`config.mk`:
```
export PLATFORM = asap7
export DESIGN_NAME = simon_control
export DESIGN_NICKNAME = d
export VERILOG_FILES = /design/src/rtl/simon_pkg.sv /design/src/rtl/simon_hold_timer.sv /design/src/rtl/simon_control.sv
export SDC_FILE = /design/constraint.sdc
export NUM_CORES = 1
export LEC_CHECK = 0
export BUFFER_PORTS_ARGS = -buffer_cell BUFx2_ASAP7_75t_R
export CAP_MARGIN = 25
export CORE_ASPECT_RATIO = 0.75
export CORE_MARGIN = 1
export CORE_UTILIZATION = 40
export CORNER = BC
export DETAILED_ROUTE_END_ITERATION = 8
export HOLD_SLACK_MARGIN = 10.0
export PLACE_DENSITY = 0.68
export SETUP_SLACK_MARGIN = 10.0
export SYNTH_ARGS = -nofsm -noshare
export SYNTH_HDL_FRONTEND = slang
export SYNTH_HIERARCHICAL = 1
export SYNTH_MINIMUM_KEEP_SIZE = 0
export SYNTH_SLANG_ARGS = --single-unit
export TNS_END_PERCENT = 1
```
`constraint.sdc`:
```
# times in ps, capacitances in fF
create_clock -name clk -period 377 [get_ports clk]
set_input_delay 18.85 -clock clk [delete_from_list [all_inputs] [get_ports clk]]
set_output_delay 18.85 -clock clk [all_outputs]
set_load 2 [all_outputs]
```
`src/rtl/simon_pkg.sv`:
```
// Shared definitions for the Simon game controller: FSM state encoding,
// one-hot mode LED codes and pattern memory depth.
package simon_pkg;

    localparam int unsigned MEM_DEPTH = 64;
    localparam int unsigned MODE_W    = 4;

    typedef enum logic [1:0] {
        S_INPUT    = 2'd0,
        S_PLAYBACK = 2'd1,
        S_REPEAT   = 2'd2,
        S_DONE     = 2'd3
    } simon_state_e;

    localparam logic [MODE_W-1:0] MODE_INPUT    = 4'b0001;
    localparam logic [MODE_W-1:0] MODE_PLAYBACK = 4'b0010;
    localparam logic [MODE_W-1:0] MODE_REPEAT   = 4'b0100;
    localparam logic [MODE_W-1:0] MODE_DONE     = 4'b1000;

    // Mode LED pattern shown for each controller state.
    function automatic logic [MODE_W-1:0] mode_of(input simon_state_e s);
        logic [MODE_W-1:0] m;
        case (s)
            S_INPUT:    m = MODE_INPUT;
            S_PLAYBACK: m = MODE_PLAYBACK;
            S_REPEAT:   m = MODE_REPEAT;
            S_DONE:     m = MODE_DONE;
            default:    m = MODE_INPUT;
        endcase
        return m;
    endfunction

endpackage

```
`src/rtl/simon_hold_timer.sv`:
```
// Loadable down-counter that stops at zero; load wins over tick.
// Used for playback pacing and for the REPEAT inactivity limit.
module simon_hold_timer #(
    parameter int unsigned W = 4
) (
    input  logic         clk,
    input  logic         rst_n,
    input  logic         i_load,
    input  logic [W-1:0] i_load_val,
    input  logic         i_tick,
    output logic         o_zero_c
);

    logic [W-1:0] r_cnt;

    always_ff @(posedge clk or negedge rst_n) begin
        if (!rst_n) begin
            r_cnt <= '0;
        end else if (i_load) begin
            r_cnt <= i_load_val;
        end else if (i_tick && (r_cnt != '0)) begin
            r_cnt <= r_cnt - W'(1);
        end
    end

    assign o_zero_c = (r_cnt == '0);

endmodule

```
`src/rtl/simon_control.sv`:
```
// Simon game control FSM: Mealy pulses to the datapath, playback pacing, mode LEDs.
// Optional REPEAT inactivity timeout enabled by defining SIMON_TIMEOUT_EN.
module simon_control
    import simon_pkg::*;
#(
    parameter int unsigned HOLD_CYCLES    = 50_000_000,
    parameter int unsigned TIMEOUT_CYCLES = 500_000_000
) (
    input  logic              clk,
    input  logic              rst,
    input  logic              step,
    input  logic              dp_legal,
    input  logic              dp_match,
    input  logic              dp_play_last,
    input  logic              dp_full,
    output logic              dp_wr_en,
    output logic              dp_len_inc,
    output logic              dp_idx_clr,
    output logic              dp_idx_inc,
    output logic              dp_show_mem,
    output logic [MODE_W-1:0] mode_leds
);

    localparam int unsigned TMR_MAX = (HOLD_CYCLES > TIMEOUT_CYCLES) ? HOLD_CYCLES : TIMEOUT_CYCLES;
    localparam int unsigned TMR_W   = $clog2(TMR_MAX);
    localparam logic [TMR_W-1:0] HOLD_RELOAD = TMR_W'(HOLD_CYCLES - 1);

    simon_state_e r_state;
    simon_state_e w_next_state;
    logic         w_hold_load;
    logic         w_hold_tick;
    logic         w_hold_zero;

    simon_hold_timer #(.W(TMR_W)) u_hold (
        .clk        (clk),
        .rst_n      (rst),
        .i_load     (w_hold_load),
        .i_load_val (HOLD_RELOAD),
        .i_tick     (w_hold_tick),
        .o_zero_c   (w_hold_zero)
    );

`ifdef SIMON_TIMEOUT_EN
    localparam logic [TMR_W-1:0] TO_RELOAD = TMR_W'(TIMEOUT_CYCLES - 1);

    logic w_to_load;
    logic w_to_tick;
    logic w_to_zero;

    // Counts down from the limit; held at the limit outside REPEAT and on each step.
    simon_hold_timer #(.W(TMR_W)) u_timeout (
        .clk        (clk),
        .rst_n      (rst),
        .i_load     (w_to_load),
        .i_load_val (TO_RELOAD),
        .i_tick     (w_to_tick),
        .o_zero_c   (w_to_zero)
    );
`endif

    always_ff @(posedge clk or negedge rst) begin
        if (!rst) begin
            r_state <= S_INPUT;
        end else begin
            r_state <= w_next_state;
        end
    end

    // Next state and datapath pulses; everything forced quiet while reset is held.
    always_comb begin
        w_next_state = r_state;
        dp_wr_en     = 1'b0;
        dp_len_inc   = 1'b0;
        dp_idx_clr   = 1'b0;
        dp_idx_inc   = 1'b0;
        dp_show_mem  = 1'b0;
        mode_leds    = mode_of(r_state);
        w_hold_load  = 1'b0;
        w_hold_tick  = 1'b0;
`ifdef SIMON_TIMEOUT_EN
        w_to_load    = 1'b1;
        w_to_tick    = 1'b0;
`endif
        if (rst) begin
            unique case (r_state)
                S_INPUT: begin
                    if (step && dp_legal) begin
                        dp_wr_en     = 1'b1;
                        dp_len_inc   = 1'b1;
                        dp_idx_clr   = 1'b1;
                        w_hold_load  = 1'b1;
                        w_next_state = S_PLAYBACK;
                    end
                end
                S_PLAYBACK, S_DONE: begin
                    dp_show_mem = 1'b1;
                    if (w_hold_zero) begin
                        w_hold_load = 1'b1;
                        if (dp_play_last) begin
                            dp_idx_clr = 1'b1;
                            if (r_state == S_PLAYBACK) begin
                                w_next_state = S_REPEAT;
                            end
                        end else begin
                            dp_idx_inc = 1'b1;
                        end
                    end else begin
                        w_hold_tick = 1'b1;
                    end
                end
                S_REPEAT: begin
                    if (step) begin
                        if (!dp_match || (dp_play_last && dp_full)) begin
                            dp_idx_clr   = 1'b1;
                            w_hold_load  = 1'b1;
                            w_next_state = S_DONE;
                        end else if (!dp_play_last) begin
                            dp_idx_inc = 1'b1;
                        end else begin
                            w_next_state = S_INPUT;
                        end
                    end
`ifdef SIMON_TIMEOUT_EN
                    else if (w_to_zero) begin
                        dp_idx_clr   = 1'b1;
                        w_hold_load  = 1'b1;
                        w_next_state = S_DONE;
                    end
                    w_to_load = step;
                    w_to_tick = !step;
`endif
                end
                default: begin
                    w_next_state = S_INPUT;
                end
            endcase
        end
    end

endmodule

```
==> metrics.md, run 1 <==
| Metric | Value |
|---|---|
| Layout Nets | `351` |
| DP HPWL | `524 um` |
| TNS Setup | `0 ps` |
| TritonCTS clock tree | `built` |
| Hold Crit Class | `primary input to async pin` |
| Die Width | `12.9 um` |
| Peak supply drop | `2.40 mV` |
| Clk buf depth | `2` |
| Most frequent cells after synthesis | `INVx1 (46), DFFASRHQNx1 (31), AND4x1 (20)` |
| Cell mode on critical path | `INVx1` |
| Cell taking the most area after synthesis | `DFFASRHQNx1` |
| RSZ-0062 raised after global routing | `false` |
| Yosys reg bits | `31` |
| Max Freq | `3160 MHz` |
| Die H | `10.2 um` |
| Final worst setup slack | `60.1 ps` |
| Async SR Flop Fraction | `1.00` |
| Crit Path Category | `flip-flop to flip-flop` |
| TritonCTS Sinks | `31` |
| Worst hold slack | `11.9 ps` |
| Crit end category | `flip-flop` |
| Final period util | `0.840` |
| Cts bufs inserted | `5` |
| 1st-iter DRT viols | `86` |
| Area of the multi-input gates | `20.2 sq um` |
| Post-synth top flop | `DFFASRHQNx1` |
| Seq. cell area | `11.8 sq um` |
| Via count | `2,785` |
| Final setup skew | `2.67 ps` |
| PwrDens | `7680 nW/um^2` |
| Largest net degree at the start of global routing | `38` |
| DIE AREA | `132 sq um` |
| # IOs | `16` |
| Arrival time worst endpoint | `344 ps` |
| Core Rows | `30` |
| Clock-pin slew on the worst setup and hold paths | `15 ps` |
| Fill cells | `463` |
| Worst Tran Pin Value | `106 ps` |
| Final min period | `317 ps` |
| Most common cell in the netlist | `INVx1` |
| Wire length of the first global-routing pass | `1180 um` |
| Reg2Reg Setup Slack | `60 ps` |
| Crit path cell chain | `AND4x1, AND5x1, AND2x2, INVx1, AND3x1, INVx1, AOI21x1, BUFx3, NAND3x2, AO31x2` |
| Avg Vias per Cell | `6.88` |
| Leakage Power | `0.0220 uW` |
| FF-to-FF path depth | `10` |
| Area delta synth->final | `14.3%` |
| Core area | `88.4 sq um` |
| Synth area leaders | `DFFASRHQNx1 (33%), AND4x1 (5.7%), INVx1 (5.6%)` |
| Avg Inst Size Synth | `0.131 sq um` |
| GRT Total Usage | `0.0709` |
| CP Data Required Time | `405 ps` |
| First-pass DRT Iterations | `3` |
| Max_slew headroom | `0.669` |
| Port bufs | `15` |
| Syn Inst Count | `273` |
| Global placement routability congestion | `0.513` |
| Final Core Density | `0.464` |
| YS warnings | `33` |
| Max incr delay on CP | `57 ps` |
| Slowest CP cell | `DFFASRHQNx1` |
| ANT nets after route | `0` |
| Clk root buf | `BUFx4` |
| Final Slew Violations | `0` |
| Mapped cell area | `35.9 sq um` |
| R2R Path Start | `u_hold/r_cnt[19]` |
| Inserted Diodes | `0` |
| Status | `complete, no violations` |
| WL final | `742 um` |
| Remaining global-route overflow | `0` |
| Synth top area share | `0.328` |
| Setup-failing EPs final | `0` |
| Synth cell types | `38` |
| Clock Latency Late Sink | `41 ps` |
| Layout cell share with drive strength beyond 1 | `0.235` |
| CP Max Fanout | `14` |
| R2r endpoint | `u_hold/r_cnt[13]` |
| Initial Utilization | `0.406` |
| WL/cell | `1.83 um` |
| Worst Setup Start Kind | `flip-flop` |
| Post-synthesis sequential area ratio | `0.328` |
| DRC | `0` |
| Vias in the first global route | `2,541` |
| Final hold viol count | `0` |
| Setup WS pre-CTS | `66.3 ps` |
| MaxCap Viol Count | `0` |
| CTS HTree Levels | `2` |
layout make-up:
class,count,area share
Clock buffer,8,0.0217
Inverter,47,0.0505
Multi-Input combinational cell,177,0.494
Sequential cell,31,0.287
Tap cell,60,0.0427
Tie cell,60,0.0640
Timing Repair Buffer,22,0.0409
where the power goes:
group | switching, uW | internal, uW
combinational | 35.3 | 31.9
sequential | 25.0 | 123
clock | 43.5 | 56.2
total | 104 | 211
registers in the layout, indices dropped and copies added, names as in the netlist:
signal        cells
r_state           2
u_hold/r_cnt     29
logic make-up after synthesis:
group,share of synthesized area
xor+xnor,0.0179
other cells,0.00366
simple gates,0.273
flops,0.328
compound gates,0.274
buf+inv,0.104
worst max-delay path: cells and delay by family (launching register included):
kind	cells	cell delay [ps]
buffers and inverters	3	56
AND/OR/NAND/NOR	5	132
AO/OA/AOI/OAI	2	54
flip-flops	1	57
routing by layer:
layer  part of all wire  track usage  wire (um)  up-vias
M1                    -            -          -     1066
M2                 0.42        0.179        314     1523
M6                    0            0          0        0
M5                0.026       0.0195         19        0
M7                    0            0          0        -
M3                 0.47        0.133        347      171
M4                0.082       0.0146         61       25
worst max path at each step:
stage,startpoint,endpoint,slack (ps),depth (start not counted)
final,u_hold/r_cnt[19],u_hold/r_cnt[13],60,10
after global routing,u_hold/r_cnt[16],u_hold/r_cnt[13],53,10
after CTS,u_hold/r_cnt[16],u_hold/r_cnt[13],64,10
after detailed placement,u_hold/r_cnt[16],u_hold/r_cnt[13],66,10
after global placement,u_hold/r_cnt[16],u_hold/r_cnt[13],69,10
after floorplan,u_hold/r_cnt[3],u_hold/r_cnt[11],52,14
what timing repair did:
action	in CTS	in global routing
endpoints found under the hold margin	32	0
hold buffers	2	0
resized for setup	0	0
endpoints found under the setup margin	0	0
setup buffers	0	0
stage by stage:
stage	std cells	area, sq um	total power [uW]
6_report	405	41.0	315
5_1_grt	405	41.0	324
4_1_cts	405	41.0	315
3_3_place_gp	395	40.0	215
2_1_floorplan	330	38.4	211
3_5_place_dp	395	40.0	217
placed cells by master, fill, tap and decap left out, types with 8 or more instances in the layout:
cell / n
AOI21x1: 16
AND2x2: 15
OA211x2: 10
INVx1: 46
BUFx2: 19
TIEHIx1: 49
AOI211x1: 8
AND3x1: 17
AO32x1: 8
TIELOx1: 11
DFFASRHQNx1: 31
NAND2x1: 16
AND5x1: 8
AND4x1: 20
AO21x1: 12
Note: power is estimated with default switching activity, not from simulation.
==> inputs of run 2 (changes only) <==
--- a/config.mk
+++ b/config.mk
@@ -13,7 +13,7 @@
 export CORNER = BC
 export DETAILED_ROUTE_END_ITERATION = 8
 export HOLD_SLACK_MARGIN = 10.0
-export PLACE_DENSITY = 0.68
+export PLACE_DENSITY = 0.7
 export SETUP_SLACK_MARGIN = 10.0
 export SYNTH_ARGS = -nofsm -noshare
 export SYNTH_HDL_FRONTEND = slang
==> constraint.sdc (replaced) <==
# times in ps, capacitances in fF
create_clock -name clk -period 260 [get_ports clk]
set_input_delay 13 -clock clk [delete_from_list [all_inputs] [get_ports clk]]
set_output_delay 13 -clock clk [all_outputs]
set_load 2 [all_outputs]
==> run 2 against run 1 <==
  * The run now ends with setup timing unresolved
  * Via count rose by 7.9%
  * Clock skew is 0.13 ps lower
  * Register-to-register slack got worse by 60 ps
  * Clock power is 47% higher
  * Global-route usage rose by 0.69 points
  * Worst hold slack better by 1.9 ps
  * Critical path depth decreased by 1
==> metrics.md, run 2 (same netlist as run 1, synthesis figures left out) <==
| Metric | Value |
|---|---|
| Area delta synth->final | `29.0% (was 14.3%)` |
| Core area | `88.4 sq um (unchanged)` |
| Status | `finished, violations left (was complete, no violations)` |
| MaxCap Viol Count | `0 (unchanged)` |
| Leakage Power | `0.0278 uW (was 0.0220 uW)` |
| Remaining global-route overflow | `0 (unchanged)` |
| Dpl cell area | `43.9 sq um (was 40.0 sq um)` |
| Crit Path Category | `flip-flop to flip-flop (unchanged)` |
| Cts bufs inserted | `5 (unchanged)` |
| Worst Setup Start Kind | `flip-flop (unchanged)` |
| Placed cells | `435 (was 395)` |
| TritonCTS Sinks | `31 (unchanged)` |
| Clock Latency Late Sink | `41 ps (about the same)` |
| Avg Vias per Cell | `6.57 (was 6.88)` |
| DIE AREA | `132 sq um (unchanged)` |
| Crit end category | `flip-flop (unchanged)` |
| Inserted Diodes | `0 (unchanged)` |
| WL final | `803 um (was 742 um)` |
| Commonest non-fill, non-tap cell in the layout | `TIEHIx1 (unchanged)` |
| Final worst setup slack | `-0.0391 ps (was 60.1 ps)` |
| Initial Utilization | `0.406 (unchanged)` |
| CTS HTree Levels | `2 (unchanged)` |
| First-pass DRT Iterations | `4 (was 3)` |
| Failing checks | `setup timing` |
| Die H | `10.2 um (unchanged)` |
| Biggest regs | `u_hold/r_cnt (29), r_state (2) (unchanged)` |
| Worst Tran Pin Value | `68.0 ps (was 106 ps)` |
| Final Slew Violations | `0 (unchanged)` |
| Final Power | `499 uW (was 315 uW)` |
| Core Rows | `30 (unchanged)` |
| Port bufs | `15 (unchanged)` |
| Non-filler cells, final | `457 (was 405)` |
| Vias in the first global route | `2,734 (was 2,541)` |
| RSZ-0062 raised after global routing | `true (was false)` |
| Final Core Density | `0.524 (was 0.464)` |
| Layout Nets | `403 (was 351)` |
| CP Data Required Time | `287 ps (was 405 ps)` |
| CP Max Fanout | `18 (was 14)` |
| Largest net degree at the start of global routing | `37 (was 38)` |
| # IOs | `16 (unchanged)` |
| Setup-failing EPs final | `1 (was 0)` |
| Post-route cell area | `46.3 sq um (was 41.0 sq um)` |
| Clk root buf | `BUFx4 (unchanged)` |
| Max FFs per register | `29 (unchanged)` |
| 1st-iter DRT viols | `60 (was 86)` |
| Final min period | `260 ps (was 317 ps)` |
| Clock-pin slew on the worst setup and hold paths | `15 ps (about the same)` |
| DRC | `0 (unchanged)` |
| Via count | `3,004 (was 2,785)` |
| WL/cell | `1.76 um (was 1.83 um)` |
| PwrDens | `10,800 nW/um^2 (was 7680 nW/um^2)` |
| Max_slew headroom | `0.788 (was 0.669)` |
| Final setup skew | `2.54 ps (was 2.67 ps)` |
| Register bank with the most flops | `u_hold/r_cnt (unchanged)` |
| Arrival time worst endpoint | `287 ps (was 344 ps)` |
| Max Freq | `3850 MHz (was 3160 MHz)` |
| Global placement routability congestion | `0.539 (was 0.513)` |
| Commonest non-fill, non-tap cells in the layout | `TIEHIx1 (49), BUFx3 (48), INVx1 (45) (was TIEHIx1 (49), INVx1 (46), DFFASRHQNx1 (31))` |
| Final period util | `1.00 (was 0.840)` |
| Hold Crit Class | `primary input to flip-flop (was primary input to async pin)` |
| Layout cell share with drive strength beyond 1 | `0.345 (was 0.235)` |
| Die Width | `12.9 um (unchanged)` |
| Clk buf depth | `2 (unchanged)` |
| TritonCTS clock tree | `built (unchanged)` |
| DP HPWL | `596 um (was 524 um)` |
| Wire length of the first global-routing pass | `1310 um (was 1180 um)` |
| ANT nets after route | `0 (unchanged)` |
| Peak supply drop | `2.85 mV (was 2.40 mV)` |
| GRT Total Usage | `0.0778 (was 0.0709)` |
| Final hold viol count | `0 (unchanged)` |
[run 2: power breakdown]
group / switching, uW / internal, uW / total, uW
combinational: 80.5 / 77.5 / 158
sequential: 15.5 / 178 / 194
clock: 62.1 / 85.1 / 147
[run 2: final timing paths]
path	start	endpoint	slack (ps)	cells past startpoint
max	u_hold/r_cnt[21]	u_hold/r_cnt[4]	-0.04	9
min	step	r_state[1]	14	3
max reg2reg	u_hold/r_cnt[21]	u_hold/r_cnt[4]	-0.04	9
min reg2reg	u_hold/r_cnt[5]	u_hold/r_cnt[5]	45	1
max in group asynchronous	rst	u_hold/r_cnt[20]	227	4
min in group asynchronous	rst	u_hold/r_cnt[16]	17	4
[run 2: metrics by stage]
stage | setup TNS, ps | hold slack [ps] | setup WS [ps]
after floorplan | -445 | -3.90 | -30.2
after global placement | 0 | 21.7 | 3.67
after detailed placement | 0 | 21.8 | 1.94
after CTS | 0 | 10.4 | 4.70
after global routing | -9.25 | 12.3 | -2.47
final | -0.0391 | 13.8 | -0.0391
[run 2: per-layer routing]
layer	up-vias	track usage	routed length, um
M4	25	0.0149	84
M2	1598	0.195	318
M5	0	0.0179	17
M1	1170	-	-
M6	0	0	0
M3	211	0.151	382
M7	-	0	0
[run 2: critical path, stage by stage (launching register included)]
cell,delay (ps)
DFFASRHQNx1,45
AND4x1,30
AND5x2,32
AND2x4,17
AND2x4,14
OA21x2,21
INVx5,9
BUFx4f,21
OA211x2,38
AOI221x1,11
[run 2: what timing repair did]
item	CTS	global route
hold buffers	4	1
setup buffers	7	1
endpoints found under the setup margin	22	27
pin swaps	3	5
hold endpoints to repair	14	1
gates resized for setup	4	1
cloned	1	0
[run 2: layout make-up]
type	instances	area [sq um]
Inverter	47	2.13
Tap cell	60	1.75
Sequential cell	31	11.8
Multi-Input combinational cell	177	20.6
Clock buffer	8	0.933
Fill cell	444	42.1
Timing Repair Buffer	74	6.47
Tie cell	60	2.62
==> inputs of run 3 (changes only) <==
--- a/config.mk
+++ b/config.mk
@@ -14,7 +14,7 @@
 export DETAILED_ROUTE_END_ITERATION = 8
 export HOLD_SLACK_MARGIN = 10.0
 export PLACE_DENSITY = 0.7
-export SETUP_SLACK_MARGIN = 10.0
+export SLEW_MARGIN = 20
 export SYNTH_ARGS = -nofsm -noshare
 export SYNTH_HDL_FRONTEND = slang
 export SYNTH_HIERARCHICAL = 1
==> run 3 against run 2 <==
  * The flow now finishes without violations
  * Clock skew about the same
  * Register-to-register slack about the same
  * Via count up 1.3%
  * Wire length unchanged
==> metrics.md, run 3 (same netlist as run 1, synthesis figures left out) <==
| Metric | Value |
|---|---|
| Clock-pin slew on the worst setup and hold paths | `14 ps (was 15 ps)` |
| Max incr delay on CP | `43 ps (was 45 ps)` |
| CTS HTree Levels | `2 (unchanged)` |
| Max_slew headroom | `0.790 (was 0.788)` |
| Reg2Reg Setup Slack | `0.9 ps (was -0.04 ps)` |
| Hold Crit Class | `primary input to flip-flop (unchanged)` |
| Wire length of the first global-routing pass | `1270 um (was 1310 um)` |
| Clk root buf | `BUFx4 (unchanged)` |
| Setup-failing EPs final | `0 (was 1)` |
| # IOs | `16 (unchanged)` |
| Final Slew Violations | `0 (unchanged)` |
| Fill cells | `432 (was 444)` |
| TNS Setup | `0 ps (was -0.0391 ps)` |
| WL/cell | `1.76 um (unchanged)` |
| Avg Vias per Cell | `6.66 (was 6.57)` |
| Final period util | `0.996 (was 1.00)` |
| Final setup skew | `2.56 ps (was 2.54 ps)` |
| Die H | `10.2 um (unchanged)` |
| TritonCTS clock tree | `built (unchanged)` |
| First-pass DRT Iterations | `3 (was 4)` |
| Dpl cell area | `43.9 sq um (unchanged)` |
| Crit end category | `flip-flop (unchanged)` |
| Status | `complete, no violations (was finished, violations left)` |
| Crit path cell chain | `AND4x1, AND5x2, AND2x4, AND2x4, OA21x2, INVx5, NAND2x2, AOI21x1, BUFx3, AO32x1, AOI21x1 (was AND4x1, AND5x2, AND2x4, AND2x4, OA21x2, INVx5, BUFx4f, OA211x2, AOI221x1)` |
| Final min period | `259 ps (was 260 ps)` |
| Crit Path Category | `flip-flop to flip-flop (unchanged)` |
| Die Width | `12.9 um (unchanged)` |
| Vias in the first global route | `2,680 (was 2,734)` |
| Post-route cell area | `46.3 sq um (unchanged)` |
| TritonCTS Sinks | `31 (unchanged)` |
| Largest net degree at the start of global routing | `37 (unchanged)` |
| Leakage Power | `0.0277 uW (was 0.0278 uW)` |
| Layout cell share with drive strength beyond 1 | `0.345 (unchanged)` |
| DIE AREA | `132 sq um (unchanged)` |
| Layout Nets | `403 (unchanged)` |
| Inserted Diodes | `0 (unchanged)` |
| DP HPWL | `596 um (unchanged)` |
| CP endpoint | `u_hold/r_cnt[11] (was u_hold/r_cnt[4])` |
| CP Data Required Time | `288 ps (was 287 ps)` |
| Max FFs per register | `29 (unchanged)` |
| Port bufs | `15 (unchanged)` |
| CP Max Fanout | `7 (was 18)` |
| Core area | `88.4 sq um (unchanged)` |
| R2r endpoint | `u_hold/r_cnt[11] (was u_hold/r_cnt[4])` |
| FF-to-FF path depth | `11 (was 9)` |
| Biggest regs | `u_hold/r_cnt (29), r_state (2) (unchanged)` |
| ANT nets after route | `0 (unchanged)` |
| DRC | `0 (unchanged)` |
| R2R Path Start | `u_hold/r_cnt[24] (was u_hold/r_cnt[21])` |
| RSZ-0062 raised after global routing | `true (unchanged)` |
| Commonest non-fill, non-tap cells in the layout | `TIEHIx1 (49), BUFx3 (48), INVx1 (45) (unchanged)` |
| Max Freq | `3860 MHz (was 3850 MHz)` |
| Remaining global-route overflow | `0 (unchanged)` |
| Crit path from | `u_hold/r_cnt[24] (was u_hold/r_cnt[21])` |
| Via count | `3,044 (was 3,004)` |
| MaxCap Viol Count | `0 (unchanged)` |
| Initial Utilization | `0.406 (unchanged)` |
| Final Core Density | `0.524 (unchanged)` |
| Area delta synth->final | `29.0% (unchanged)` |
| Worst Setup Start Kind | `flip-flop (unchanged)` |
| Cts bufs inserted | `5 (unchanged)` |
| Arrival time worst endpoint | `287 ps (about the same)` |
| Final hold viol count | `0 (unchanged)` |
| Slowest CP cell | `DFFASRHQNx1 (unchanged)` |
| GRT Total Usage | `0.0756 (was 0.0778)` |
| Core Rows | `30 (unchanged)` |
| 1st-iter DRT viols | `57 (was 60)` |
| Clk buf depth | `2 (unchanged)` |
| Global placement routability congestion | `0.539 (unchanged)` |
| Register bank with the most flops | `u_hold/r_cnt (unchanged)` |
| Clock Latency Late Sink | `41 ps (about the same)` |
| WL final | `803 um (unchanged)` |
| PwrDens | `10,700 nW/um^2 (was 10,800 nW/um^2)` |
| Peak supply drop | `2.79 mV (was 2.85 mV)` |
| Commonest non-fill, non-tap cell in the layout | `TIEHIx1 (unchanged)` |
| Worst Tran Pin Value | `67.3 ps (was 68.0 ps)` |
run 3: cell counts in the layout (fill, tap and decap cells not counted):
Identical to the previous run, type by type.
run 3: timing repair:
action,CTS,global route
pin swaps,0,7
hold endpoints to repair,14,1
setup buffers,0,8
endpoints found under the setup margin,2,19
hold buffers,4,1
gates resized for setup,1,4
cloned,0,1
run 3: through the flow:
step	worst slack [ps]	instances	power (uW)	hold WS, ps
CTS	1.49	447	492	10.4
floorplan	-30.2	330	306	-3.90
global placement	3.67	435	344	21.7
finish	0.911	457	496	13.8
global route	-4.74	457	512	12.3
detailed placement	1.94	435	346	21.8
run 3: how the worst min path moves through the flow:
| stage | start | end | cells past startpoint |
|---|---|---|---|
| 2_1_floorplan | rst | r_state[0] | 0 |
| 3_3_place_gp | rst | u_hold/r_cnt[19] | 1 |
| 3_5_place_dp | rst | u_hold/r_cnt[19] | 1 |
| 4_1_cts | dp_match | r_state[1] | 3 |
| 5_1_grt | step | r_state[1] | 3 |
| 6_report | step | r_state[1] | 3 |
run 3: critical path, delay by kind of cell (launching register included):
family	cells	cell delay, ps
AND/OR/NAND/NOR	5	102
buffers and inverters	2	31
AO/OA/AOI/OAI	4	66
flip-flops	1	43
run 3: where the power goes:
group	internal [uW]	switching (uW)	total, uW	leakage (uW)
Combinational	75.1	80.1	155	0.0232
Sequential	178	15.5	194	0.00377
Clock	85.1	61.7	147	0.000728
run 3: layout make-up:
class	instances	area (sq um)	share of cell area
repair buffers	74	6.47	0.140
tie cells	60	2.62	0.0567
flip-flops and latches	31	11.8	0.254
inverters	47	2.13	0.0460
multi-input cells	177	20.6	0.445
clock buffers	8	0.933	0.0202
well taps	60	1.75	0.0378
run 3: per-layer routing:
metal | up-vias | wire [um] | GRT usage
M5 | 0 | 18 | 0.0179
M4 | 23 | 80 | 0.0149
M6 | 0 | 0 | 0
M1 | 1170 | - | -
M2 | 1654 | 319 | 0.193
M3 | 197 | 386 | 0.142
M7 | - | 0 | 0
